`config.mk`:
```
export PLATFORM = asap7
export DESIGN_NAME = note_key_tx
export DESIGN_NICKNAME = d
export VERILOG_FILES = /design/src/rtl/note_key_tx.sv
export SDC_FILE = /design/constraint.sdc
export NUM_CORES = 1
export LEC_CHECK = 0
export ABC_AREA = 1
export BUFFER_PORTS_ARGS = -buffer_cell BUFx2_ASAP7_75t_R
export CAP_MARGIN = 30
export CORE_UTILIZATION = 40
export CORNER = TC
export CTS_BUF_LIST = BUFx16f_ASAP7_75t_R
export DETAILED_ROUTE_END_ITERATION = 7
export HOLD_SLACK_MARGIN = 3.0
export PLACE_DENSITY_LB_ADDON = 0.15
export SETUP_SLACK_MARGIN = 5.0
export SYNTH_ARGS = -nofsm -noshare
export SYNTH_HDL_FRONTEND = slang
export SYNTH_SLANG_ARGS = --single-unit
```
`constraint.sdc`:
```
# times in ps, capacitances in fF
create_clock -name clk -period 280 [get_ports clk]
set_input_delay 56 -clock clk [delete_from_list [all_inputs] [get_ports clk]]
set_output_delay 56 -clock clk [all_outputs]
set_load 3 [all_outputs]
```
`src/rtl/note_key_tx.sv`:
```
// note_key_tx: 16-key debouncer and lowest-key priority encoder driving a UART 8N1 transmitter.
// Build option NOTE_RELEASE_EN: releasing all keys also transmits a 0x00 frame.
module note_key_tx #(
    parameter int unsigned CLKS_PER_BIT    = 10417,
    parameter int unsigned DEBOUNCE_CYCLES = 100000
) (
    input  logic        clk,
    input  logic        rst_n,
    input  logic [15:0] keys,
    output logic        tx,
    output logic        tx_busy,
    output logic [7:0]  cur_code,
    output logic        frame_done
);
    localparam int unsigned NKEYS  = 16;
    localparam int unsigned CODE_W = 8;
    localparam int unsigned DB_W   = (DEBOUNCE_CYCLES > 1) ? $clog2(DEBOUNCE_CYCLES) : 1;
    localparam int unsigned BAUD_W = (CLKS_PER_BIT > 1) ? $clog2(CLKS_PER_BIT) : 1;
    localparam logic [DB_W-1:0]   DB_LAST   = DB_W'(DEBOUNCE_CYCLES - 1);
    localparam logic [BAUD_W-1:0] BAUD_LAST = BAUD_W'(CLKS_PER_BIT - 1);

    typedef enum logic [1:0] {S_IDLE, S_START, S_DATA, S_STOP} state_t;

    logic [NKEYS-1:0]  r_sync1, r_sync2, r_cand, r_stable;
    logic [DB_W-1:0]   r_db_cnt;
    logic [CODE_W-1:0] r_cur_code, r_last_code, r_pend_code;
    logic              r_pending;
    logic [CODE_W-1:0] w_code;
    logic              w_changed, w_queue, w_load;

    state_t            r_state, w_state_nxt;
    logic [BAUD_W-1:0] r_baud, w_baud_nxt;
    logic [2:0]        r_bit_idx, w_bit_idx_nxt;
    logic [7:0]        r_shift, w_shift_nxt;
    logic              r_tx, w_tx_nxt;
    logic              r_busy, w_busy_nxt;
    logic              r_done, w_done_nxt;

    // Synchronise the key vector and accept it once it has held still long enough.
    always_ff @(posedge clk) begin
        if (!rst_n) begin
            r_sync1  <= '0;
            r_sync2  <= '0;
            r_cand   <= '0;
            r_stable <= '0;
            r_db_cnt <= '0;
        end else begin
            r_sync1 <= keys;
            r_sync2 <= r_sync1;
            if (r_sync2 != r_cand) begin
                r_cand   <= r_sync2;
                r_db_cnt <= '0;
            end else begin
                if (r_db_cnt != DB_LAST) begin
                    r_db_cnt <= r_db_cnt + DB_W'(1);
                end
                if (r_db_cnt == DB_LAST) begin
                    r_stable <= r_cand;
                end
            end
        end
    end

    // Lowest pressed key wins; code is 1-based, 0 means nothing pressed.
    always_comb begin
        w_code = '0;
        for (int i = int'(NKEYS) - 1; i >= 0; i--) begin
            if (r_stable[i]) begin
                w_code = CODE_W'(i + 1);
            end
        end
    end

    assign w_changed = (r_cur_code != r_last_code);
`ifdef NOTE_RELEASE_EN
    assign w_queue = w_changed;
`else
    assign w_queue = w_changed && (r_cur_code != '0);
`endif

    // Latest change overwrites a frame that has not started yet.
    always_ff @(posedge clk) begin
        if (!rst_n) begin
            r_cur_code  <= '0;
            r_last_code <= '0;
            r_pend_code <= '0;
            r_pending   <= 1'b0;
        end else begin
            r_cur_code <= w_code;
            if (w_changed) begin
                r_last_code <= r_cur_code;
            end
            if (w_queue) begin
                r_pend_code <= r_cur_code;
                r_pending   <= 1'b1;
            end else if (w_load) begin
                r_pending <= 1'b0;
            end
        end
    end

    always_ff @(posedge clk) begin
        if (!rst_n) begin
            r_state   <= S_IDLE;
            r_baud    <= '0;
            r_bit_idx <= '0;
            r_shift   <= '0;
            r_tx      <= 1'b1;
            r_busy    <= 1'b0;
            r_done    <= 1'b0;
        end else begin
            r_state   <= w_state_nxt;
            r_baud    <= w_baud_nxt;
            r_bit_idx <= w_bit_idx_nxt;
            r_shift   <= w_shift_nxt;
            r_tx      <= w_tx_nxt;
            r_busy    <= w_busy_nxt;
            r_done    <= w_done_nxt;
        end
    end

    // Baud counter reloads on every state/bit entry; outputs follow the next state.
    always_comb begin
        w_state_nxt   = r_state;
        w_baud_nxt    = r_baud;
        w_bit_idx_nxt = r_bit_idx;
        w_shift_nxt   = r_shift;
        w_load        = 1'b0;
        w_tx_nxt      = 1'b1;
        w_busy_nxt    = 1'b0;
        w_done_nxt    = 1'b0;

        case (r_state)
            S_IDLE: begin
                if (r_pending) begin
                    w_load      = 1'b1;
                    w_shift_nxt = r_pend_code;
                    w_baud_nxt  = BAUD_LAST;
                    w_state_nxt = S_START;
                end
            end
            S_START: begin
                if (r_baud == '0) begin
                    w_baud_nxt    = BAUD_LAST;
                    w_bit_idx_nxt = '0;
                    w_state_nxt   = S_DATA;
                end else begin
                    w_baud_nxt = r_baud - BAUD_W'(1);
                end
            end
            S_DATA: begin
                if (r_baud == '0) begin
                    w_baud_nxt = BAUD_LAST;
                    if (r_bit_idx == 3'd7) begin
                        w_state_nxt = S_STOP;
                    end else begin
                        w_bit_idx_nxt = r_bit_idx + 3'd1;
                    end
                end else begin
                    w_baud_nxt = r_baud - BAUD_W'(1);
                end
            end
            S_STOP: begin
                if (r_baud == '0) begin
                    w_state_nxt = S_IDLE;
                end else begin
                    w_baud_nxt = r_baud - BAUD_W'(1);
                end
            end
            default: w_state_nxt = S_IDLE;
        endcase

        case (w_state_nxt)
            S_START: w_tx_nxt = 1'b0;
            S_DATA:  w_tx_nxt = w_shift_nxt[w_bit_idx_nxt];
            default: w_tx_nxt = 1'b1;
        endcase
        w_busy_nxt = (w_state_nxt != S_IDLE);
        w_done_nxt = (w_state_nxt == S_STOP) && (w_baud_nxt == '0);
    end

    assign tx         = r_tx;
    assign tx_busy    = r_busy;
    assign cur_code   = r_cur_code;
    assign frame_done = r_done;

endmodule

```
==> results.sh, run 1 <==
export IMPL_ff2ff_setup_slack_ps=-10
export IMPL_ys_warn_count=1
export IMPL_synth_top_area_share=0.432
export IMPL_hold_violations=0
export IMPL_ctsLongestPathBuffers=2
export IMPL_ant_nets=0
export IMPL_synth_common_cells="127 x DFFHQNx1, 95 x NOR2x1, 82 x INVx1"
export IMPL_end_kind="flop"
export IMPL_hpwlAfterDp_mm=1.03
export IMPL_ir_drop_mv=6.27
export IMPL_io_buffers=25
export IMPL_die_h_um=16.6
export IMPL_r2r_cells=12
export IMPL_ctsHoldBuffers=0
export IMPL_nets=793
export IMPL_worst_slew_pin_slew_ps=83.2
export IMPL_critPathKind="flop to flop"
export IMPL_die_w_um=16.6
export IMPL_wirelength_mm=1.38
export IMPL_syn_area_um2=85.7
export IMPL_max_slew_margin_rel=0.740
export IMPL_place_area_um2=97.2
export IMPL_rsz0062_at_grt="yes"
export IMPL_dp_slack_ps=-10.7
export IMPL_dpl_cell_count=844
export IMPL_postSynthAreaPerCell_um2=0.132
export IMPL_syn_inst=650
export IMPL_yosysSeqAreaShare=0.432
export IMPL_synth_area_leaders="DFFHQNx1 43%, NOR2x1 9.7%, NAND2x1 6.5%"
export IMPL_grt_pass1_vias=5090
export IMPL_ys_seq_elements=127
export IMPL_cts_htree_levels=4
export IMPL_wl_per_cell_um=1.54
export IMPL_r2r_start="r_baud[12]$_SDFF_PN0_"
export IMPL_cpLargestDelayFamily="simple AND/OR/NAND/NOR gates"
export IMPL_crit_path_max_incr_delay_ps=56
export IMPL_worst_ep_required_time_ps=334
export IMPL_cp_max_fo=6
export IMPL_p_int_mw=1.05
export IMPL_fin_ws_ps=-10.1
export IMPL_drv_cap=0
export IMPL_overflow=0
export IMPL_antenna_cells=0
export IMPL_drt_iter0_markers=69
export IMPL_r2r_end="tx$_SDFF_PN1_"
export IMPL_path_depth=12
export IMPL_period_needed_ps=290
export IMPL_synth_most_common_cell="DFFHQNx1"
export IMPL_drc=0
export IMPL_comb_power_share=0.040
export IMPL_endpoint="tx$_SDFF_PN1_"
export IMPL_fin_skew_ps=10.0
export IMPL_p_switching_uw=341
export IMPL_cp_startpoint="r_baud[12]$_SDFF_PN0_"
export IMPL_cts_buffers=17
export IMPL_cts_root_buf="BUFx16f"
export IMPL_grt_pass1_wl_mm=2.29
export IMPL_synth_distinct_cells=30
export IMPL_cellPowerDensity_nw_per_um2=12600
export IMPL_clk_latency_ps=63
export IMPL_setup_viol=5
export IMPL_grt_usage=0.0630
export IMPL_crit_top_cell="OAI21x1"
export IMPL_violations="setup timing"
export IMPL_startpoint_type="flop"
export IMPL_cts_tree="done"
export IMPL_clkTransAtPathRegs_ps=14
export IMPL_viasPerCell=5.96
export IMPL_outcome="complete, but fails checks"
export IMPL_area_growth_pct=28.8
export IMPL_design_area_um2=110
export IMPL_num_vias=5324
export IMPL_cp_slowest_cell="DFFHQNx1"
export IMPL_cp_arrival_ps=344
export IMPL_clkPwrFrac=0.563
export IMPL_async_flop_share=0
export IMPL_std_cell_rows=53
export IMPL_synth_largest_area_cell="DFFHQNx1"
export IMPL_max_freq_mhz=3450
export IMPL_seq_power_share=0.397
export IMPL_leakagePower_nw=118
export IMPL_timing_critical_path_buf_inv=2
export IMPL_gp_congestion=0.557
export IMPL_cts_sinks=127
export IMPL_post_route_period_util=1.04
export IMPL_boundaryPins=29
export IMPL_synthFlopType="DFFHQNx1"
export IMPL_fin_cells=894
export IMPL_dr_pass1_iters=2
export IMPL_drive_above_1_share=0.352
export IMPL_grt_max_degree=39
export IMPL_initial_core_util=0.411
export IMPL_netSwitchingFraction=0.245
export IMPL_dieArea_um2=277
export IMPL_finalMaxSlewViolations=0
export IMPL_core_area_um2=209
export IMPL_hold_path_class="primary input to flop"
export IMPL_cp_cell_sequence="NAND2x1, NOR2x1, NAND2x2, NOR2x2, BUFx6f, AOI21x1, BUFx3, NOR3x1, OAI21x1, NAND2x1, OAI21x1, OAI21x1"
[layout make-up]
type                       instances  area [um^2]
timing repair buffer             129         12.4
tap                              106         3.09
clock inverter                    14         2.95
sequential                       127         37.0
tie                                3        0.131
multi-input combinational        414         45.3
clock buffer                      18         5.77
inverter                          83         3.72
fill                            1008         98.3
[power groups by stage]
stage	combinational [mW]	clock [mW]	sequential, mW
final	0.0551	0.784	0.553
after global routing	0.0580	0.813	0.553
after CTS	0.0473	0.793	0.554
after detailed placement	0.0464	0	0.568
after global placement	0.0462	0	0.568
after floorplan	0.0366	0	0.567
[how the worst min path moves through the flow]
stage                                from               endpoint  slack [ps]  depth (start not counted)
floorplan           r_sync1[0]$_SDFF_PN0_  r_sync2[0]$_SDFF_PN0_          49                          1
global placement    r_sync1[8]$_SDFF_PN0_  r_sync2[8]$_SDFF_PN0_          49                          1
detailed placement  r_sync1[1]$_SDFF_PN0_  r_sync2[1]$_SDFF_PN0_          49                          1
CTS                               keys[4]  r_sync1[4]$_SDFF_PN0_           9                          2
global route                      keys[5]  r_sync1[5]$_SDFF_PN0_           8                          2
finish                            keys[4]  r_sync1[4]$_SDFF_PN0_          12                          2
[cells in the final DEF (no fill, tap or decap), types with 4 or more instances in the layout]
master / n
DFFHQNx1: 127
BUFx16f: 18
NAND2x1: 57
BUFx3: 89
BUFx12f: 5
INVx2: 5
NAND3x1: 6
NAND2x2: 11
INVx1: 78
OAI21x1: 19
AOI211x1: 5
AO21x1: 37
AOI21x1: 37
AND3x1: 16
OA21x2: 14
NAND3x2: 12
BUFx2: 25
NOR2x2: 6
AND2x2: 38
CKINVDCx6p67: 5
XNOR2x2: 7
XOR2x2: 19
NOR2x1: 94
AND4x1: 4
NOR3x1: 7
BUFx6f: 10
OR3x1: 8
AND5x1: 5
[through the flow]
step / setup TNS, ps / hold slack, ps / power (mW) / util
floorplan: -57.5 / 48.9 / 0.604 / -
detailed placement: -59.3 / 49.1 / 0.614 / 0.466
finish: -20.5 / 12.3 / 1.39 / 0.529
CTS: -14.5 / 9.31 / 1.39 / 0.512
global route: -215 / 8.32 / 1.42 / 0.529
global placement: -46.9 / 48.9 / 0.614 / 0.466
[flip-flops by register name (all words and copies together) (netlist names), 5 cells and up]
register / count
r_stable: 16
r_baud: 14
r_sync2: 16
r_shift: 8
r_db_cnt: 17
r_sync1: 16
cur_code: 5
r_last_code: 5
r_cand: 16
r_pend_code: 5
[kinds of logic after synthesis]
kind of cell    after synthesis  synth area share
compound gates              117             0.148
xor+xnor                     26            0.0487
buf+inv                     110            0.0669
flops                       127             0.432
other cells                   1          0.000510
simple gates                269             0.304
[what timing repair did]
| action | CTS | global route |
|---|---|---|
| pin swaps | 5 | 30 |
| gates resized for setup | 8 | 30 |
| endpoints found under the setup margin | 32 | 38 |
| setup buffers | 5 | 10 |
| gates cloned | 1 | 4 |
[routing by layer]
layer	wire length [um]	part of all wire	track usage	up-vias
M7	0	0	0	-
M6	0	0	0	0
M5	24	0.017	0.0193	0
M4	72	0.052	0.0175	24
M3	652	0.47	0.117	155
M2	627	0.46	0.155	2844
M1	-	-	-	2301
Power figures use the tool's default switching activity.
==> inputs of run 2 (changes only) <==
- PLACE_DENSITY_LB_ADDON: 0.15 -> 0.12
==> results.sh, run 2 (same netlist as run 1, synthesis figures left out) <==
export IMPL_period_needed_ps=293
export IMPL_post_route_period_util=1.05
export IMPL_cp_max_fo=5
export IMPL_largest_register="r_db_cnt"
export IMPL_outcome="complete, but fails checks"
export IMPL_tns_ps=-25.1
export IMPL_ctsLongestPathBuffers=2
export IMPL_nets=794
export IMPL_fin_ws_ps=-13.0
export IMPL_cp_cell_sequence="NAND2x1, NOR2x1, NAND2x2, NOR2x2, NOR2x2, NOR2x2, OA21x2, NAND2x1, NOR2x1, NAND2x1, NOR2x1"
export IMPL_end_kind="flop"
export IMPL_timing_critical_path_buf_inv=0
export IMPL_p_switching_uw=314
export IMPL_seq_power_share=0.409
export IMPL_clkTransAtPathRegs_ps=12
export IMPL_hold_path_class="primary input to flop"
export IMPL_ctsHoldBuffers=0
export IMPL_netSwitchingFraction=0.232
export IMPL_ant_nets=0
export IMPL_startpoint_type="flop"
export IMPL_cpLargestDelayFamily="simple AND/OR/NAND/NOR gates"
export IMPL_max_slew_margin_rel=0.688
export IMPL_io_buffers=25
export IMPL_die_w_um=16.6
export IMPL_drive_above_1_share=0.342
export IMPL_finalMaxSlewViolations=0
export IMPL_grt_usage=0.0655
export IMPL_place_area_um2=97.0
export IMPL_comb_power_share=0.038
export IMPL_cellPowerDensity_nw_per_um2=12500
export IMPL_grt_max_degree=28
export IMPL_fin_cells=895
export IMPL_cp_arrival_ps=343
export IMPL_drv_cap=0
export IMPL_grt_pass1_vias=5221
export IMPL_crit_path_max_incr_delay_ps=54
export IMPL_core_area_um2=209
export IMPL_dieArea_um2=277
export IMPL_design_area_um2=108
export IMPL_rsz0062_at_grt="yes"
export IMPL_dp_slack_ps=-14.5
export IMPL_clkPwrFrac=0.553
export IMPL_worst_ep_required_time_ps=330
export IMPL_largest_reg_flops=17
export IMPL_hold_violations=0
export IMPL_clk_latency_ps=61
export IMPL_dpl_cell_count=842
export IMPL_grt_pass1_wl_mm=2.38
export IMPL_drt_iter0_markers=67
export IMPL_violations="setup timing"
export IMPL_ir_drop_mv=5.73
export IMPL_n_fill_cell=1051
export IMPL_fin_skew_ps=7.86
export IMPL_initial_core_util=0.411
export IMPL_cts_buffers=17
export IMPL_leakagePower_nw=116
export IMPL_wirelength_mm=1.41
export IMPL_max_freq_mhz=3410
export IMPL_cts_root_buf="BUFx16f"
export IMPL_p_int_mw=1.04
export IMPL_boundaryPins=29
export IMPL_hold_slack_ps=13.8
export IMPL_cp_slowest_cell="DFFHQNx1"
export IMPL_worst_slew_pin_slew_ps=99.7
export IMPL_die_h_um=16.6
export IMPL_gp_congestion=0.548
export IMPL_cts_tree="done"
export IMPL_num_vias=5275
export IMPL_overflow=0
export IMPL_viasPerCell=5.89
export IMPL_drc=0
export IMPL_layout_commonest_cell="DFFHQNx1"
export IMPL_area_growth_pct=26.1
export IMPL_cts_sinks=127
export IMPL_critPathKind="flop to flop"
export IMPL_layout_common_cells="127 x DFFHQNx1, 91 x NOR2x1, 90 x BUFx3"
export IMPL_cts_htree_levels=4
export IMPL_dr_pass1_iters=3
export IMPL_std_cell_rows=53
export IMPL_wl_per_cell_um=1.57
export IMPL_antenna_cells=0
export IMPL_hpwlAfterDp_mm=1.06
export IMPL_setup_viol=2
[run 2: cell types whose count changed in the layout (fill, tap and decap cells not counted), moves of 3 or more]
cell | previous run | this run
BUFx12f | 5 | 2
CKINVDCx6p67 | 5 | 1
INVx5 | 0 | 5
INVx8 | 3 | 0
NAND3x1 | 6 | 13
NAND3x2 | 12 | 5
NOR2x1 | 94 | 91
NOR2x2 | 6 | 9
[run 2: what timing repair did]
item	4_1_cts	5_1_grt
pin swaps	17	26
endpoints found under the setup margin	30	41
cloned	4	0
setup buffers	11	8
resized for setup	13	19
[run 2: metrics by stage]
step	util	power [mW]
floorplan	-	0.604
global placement	0.465	0.613
detailed placement	0.465	0.613
CTS	0.509	1.36
global route	0.518	1.38
finish	0.518	1.35
[run 2: cell type report]
class,count,area [um^2],share of cell area
clock buffer,18,5.77,0.0534
clock inverter,14,1.74,0.0160
inverter,83,3.73,0.0345
multi-input combinational,414,44.6,0.412
sequential,127,37.0,0.343
tap,106,3.09,0.0286
tie,3,0.131,0.00121
timing repair buffer,130,12.1,0.112
[run 2: layer usage]
layer,GRT usage,up-vias,wire [um]
M1,-,2308,-
M2,0.157,2792,634
M3,0.125,149,668
M4,0.0228,26,79
M5,0.0167,0,24
M6,0,0,0
M7,0,-,0
[run 2: power by group through the flow]
stage	clock [mW]	combinational (mW)	sequential [mW]
floorplan	0	0.0366	0.567
global placement	0	0.0449	0.568
detailed placement	0	0.0452	0.568
CTS	0.757	0.0477	0.555
global route	0.776	0.0540	0.554
finish	0.748	0.0513	0.554
[run 2: final timing paths]
check	cells past startpoint	start	endpoint	slack, ps
max	11	r_baud[12]$_SDFF_PN0_	frame_done$_SDFF_PN0_	-13
min	2	keys[14]	r_sync1[14]$_SDFF_PN0_	14
max reg2reg	11	r_baud[12]$_SDFF_PN0_	frame_done$_SDFF_PN0_	-13
min reg2reg	1	r_sync1[8]$_SDFF_PN0_	r_sync2[8]$_SDFF_PN0_	45
==> inputs of run 3 (changes only) <==
- ABC_CLOCK_PERIOD_IN_PS: unset -> 280
- CORE_ASPECT_RATIO: unset -> 1.5
==> results.sh, run 3 (same netlist as run 1, synthesis figures left out) <==
export IMPL_grt_pass1_wl_mm=2.32
export IMPL_num_vias=5161
export IMPL_cts_root_buf="BUFx16f"
export IMPL_holdPathStages=2
export IMPL_max_freq_mhz=3410
export IMPL_hold_start="keys[10]"
export IMPL_cts_htree_levels=4
export IMPL_grt_usage=0.0659
export IMPL_critPathKind="flop to flop"
export IMPL_clkTransAtPathRegs_ps=10
export IMPL_end_kind="flop"
export IMPL_fin_cells=926
export IMPL_wirelength_mm=1.37
export IMPL_cts_sinks=127
export IMPL_n_fill_cell=1053
export IMPL_layout_commonest_cell="DFFHQNx1"
export IMPL_seq_area_um2=37.0
export IMPL_seq_power_share=0.430
export IMPL_place_area_um2=97.9
export IMPL_cp_arrival_ps=344
export IMPL_grt_max_degree=34
export IMPL_ff2ff_setup_slack_ps=-14
export IMPL_ir_drop_mv=5.07
export IMPL_post_route_period_util=1.05
export IMPL_largest_register="r_db_cnt"
export IMPL_cp_startpoint="r_baud[6]$_SDFF_PN0_"
export IMPL_core_area_um2=212
export IMPL_p_switching_uw=270
export IMPL_std_cell_rows=66
export IMPL_die_w_um=14.0
export IMPL_ant_nets=0
export IMPL_wl_per_cell_um=1.47
export IMPL_ctsLongestPathBuffers=2
export IMPL_layout_common_cells="127 x DFFHQNx1, 97 x BUFx3, 90 x NOR2x1"
export IMPL_multi_input_area_um2=44.7
export IMPL_viasPerCell=5.57
export IMPL_dr_pass1_iters=4
export IMPL_dpl_cell_count=871
export IMPL_overflow=0
export IMPL_setup_viol=5
export IMPL_post_route_util=0.513
export IMPL_fin_ws_ps=-13.7
export IMPL_cp_max_fo=6
export IMPL_worst_slew_pin_slew_ps=114
export IMPL_dp_slack_ps=-13.9
export IMPL_antenna_cells=0
export IMPL_nets=800
export IMPL_tns_ps=-30.7
export IMPL_worst_ep_required_time_ps=331
export IMPL_cts_buffers=17
export IMPL_max_slew_margin_rel=0.645
export IMPL_dieArea_um2=278
export IMPL_largest_reg_flops=17
export IMPL_drv_cap=0
export IMPL_period_needed_ps=294
export IMPL_hpwlAfterDp_mm=1.04
export IMPL_r2r_cells=12
export IMPL_finalMaxSlewViolations=0
export IMPL_cts_tree="done"
export IMPL_area_growth_pct=26.8
export IMPL_cellPowerDensity_nw_per_um2=11900
export IMPL_boundaryPins=29
export IMPL_rsz0062_at_grt="yes"
export IMPL_hold_path_class="primary input to flop"
export IMPL_r2r_end="tx$_SDFF_PN1_"
export IMPL_design_area_um2=109
export IMPL_outcome="complete, but fails checks"
export IMPL_startpoint_type="flop"
export IMPL_r2r_start="r_baud[6]$_SDFF_PN0_"
export IMPL_fin_skew_ps=10.1
export IMPL_hold_violations=0
export IMPL_io_buffers=25
export IMPL_drt_iter0_markers=40
export IMPL_clk_latency_ps=62
export IMPL_netSwitchingFraction=0.209
export IMPL_gp_congestion=0.536
export IMPL_comb_power_share=0.039
export IMPL_initial_core_util=0.405
export IMPL_p_int_mw=1.02
export IMPL_drc=0
export IMPL_min_delay_worst_endpoint="r_sync1[10]$_SDFF_PN0_"
export IMPL_clkPwrFrac=0.531
export IMPL_violations="setup timing"
export IMPL_drive_above_1_share=0.354
export IMPL_grt_pass1_vias=5187
export IMPL_leakagePower_nw=118
export IMPL_die_h_um=19.9
-- run 3: layout make-up --
| cell class | instances | area share |
|---|---|---|
| clock buffer | 18 | 0.0531 |
| clock inverter | 13 | 0.00644 |
| inverter | 83 | 0.0345 |
| multi-input combinational | 413 | 0.412 |
| sequential | 127 | 0.341 |
| tap | 132 | 0.0354 |
| tie | 3 | 0.00121 |
| timing repair buffer | 137 | 0.117 |
-- run 3: layer usage --
metal / routed length, um / part of all wire / GRT usage / up-vias
M7: 0 / 0 / 0 / -
M6: 0 / 0 / 0 / 0
M5: 28 / 0.021 / 0.0202 / 0
M4: 49 / 0.036 / 0.0207 / 27
M3: 804 / 0.59 / 0.156 / 109
M2: 482 / 0.35 / 0.119 / 2705
M1: - / - / - / 2320
-- run 3: timing repair --
| action | CTS | global route |
|---|---|---|
| resized for setup | 18 | 27 |
| setup buffers | 12 | 11 |
| setup endpoints to repair | 36 | 44 |
| hold buffers | 0 | 0 |
| pin swaps | 16 | 18 |
| gates cloned | 3 | 0 |
-- run 3: stage by stage --
step,hold WS [ps],power [mW]
2_1_floorplan,48.9,0.604
3_3_place_gp,48.9,0.613
3_5_place_dp,49.1,0.613
4_1_cts,12.0,1.30
5_1_grt,11.6,1.32
6_report,13.8,1.29
-- run 3: worst max-delay path by stage --
| stage | to | slack (ps) | cells past startpoint |
|---|---|---|---|
| 2_1_floorplan | frame_done$_SDFF_PN0_ | -22 | 12 |
| 3_3_place_gp | tx$_SDFF_PN1_ | -15 | 10 |
| 3_5_place_dp | frame_done$_SDFF_PN0_ | -14 | 12 |
| 4_1_cts | tx$_SDFF_PN1_ | -13 | 12 |
| 5_1_grt | tx$_SDFF_PN1_ | -24 | 11 |
| 6_report | tx$_SDFF_PN1_ | -14 | 12 |
-- run 3: power groups by stage --
stage               Combinational (mW)  Clock, mW  Sequential (mW)
global placement                0.0450          0            0.568
detailed placement              0.0452          0            0.568
finish                          0.0500      0.686            0.555
global route                    0.0526      0.713            0.555
CTS                             0.0476      0.696            0.555
floorplan                       0.0366          0            0.567
-- run 3: worst max-delay path, cell delays in order, from the launching register on --
cell and delay [ps]:
DFFHQNx1 54, NAND2x1 23, NOR2x1 25, NAND2x2 21, NOR2x2 21, BUFx6f 26, AOI21x1 23, BUFx3 26
NOR3x1 11, OAI21x1 17, NAND2x1 12, OAI21x1 14, OAI21x1 11
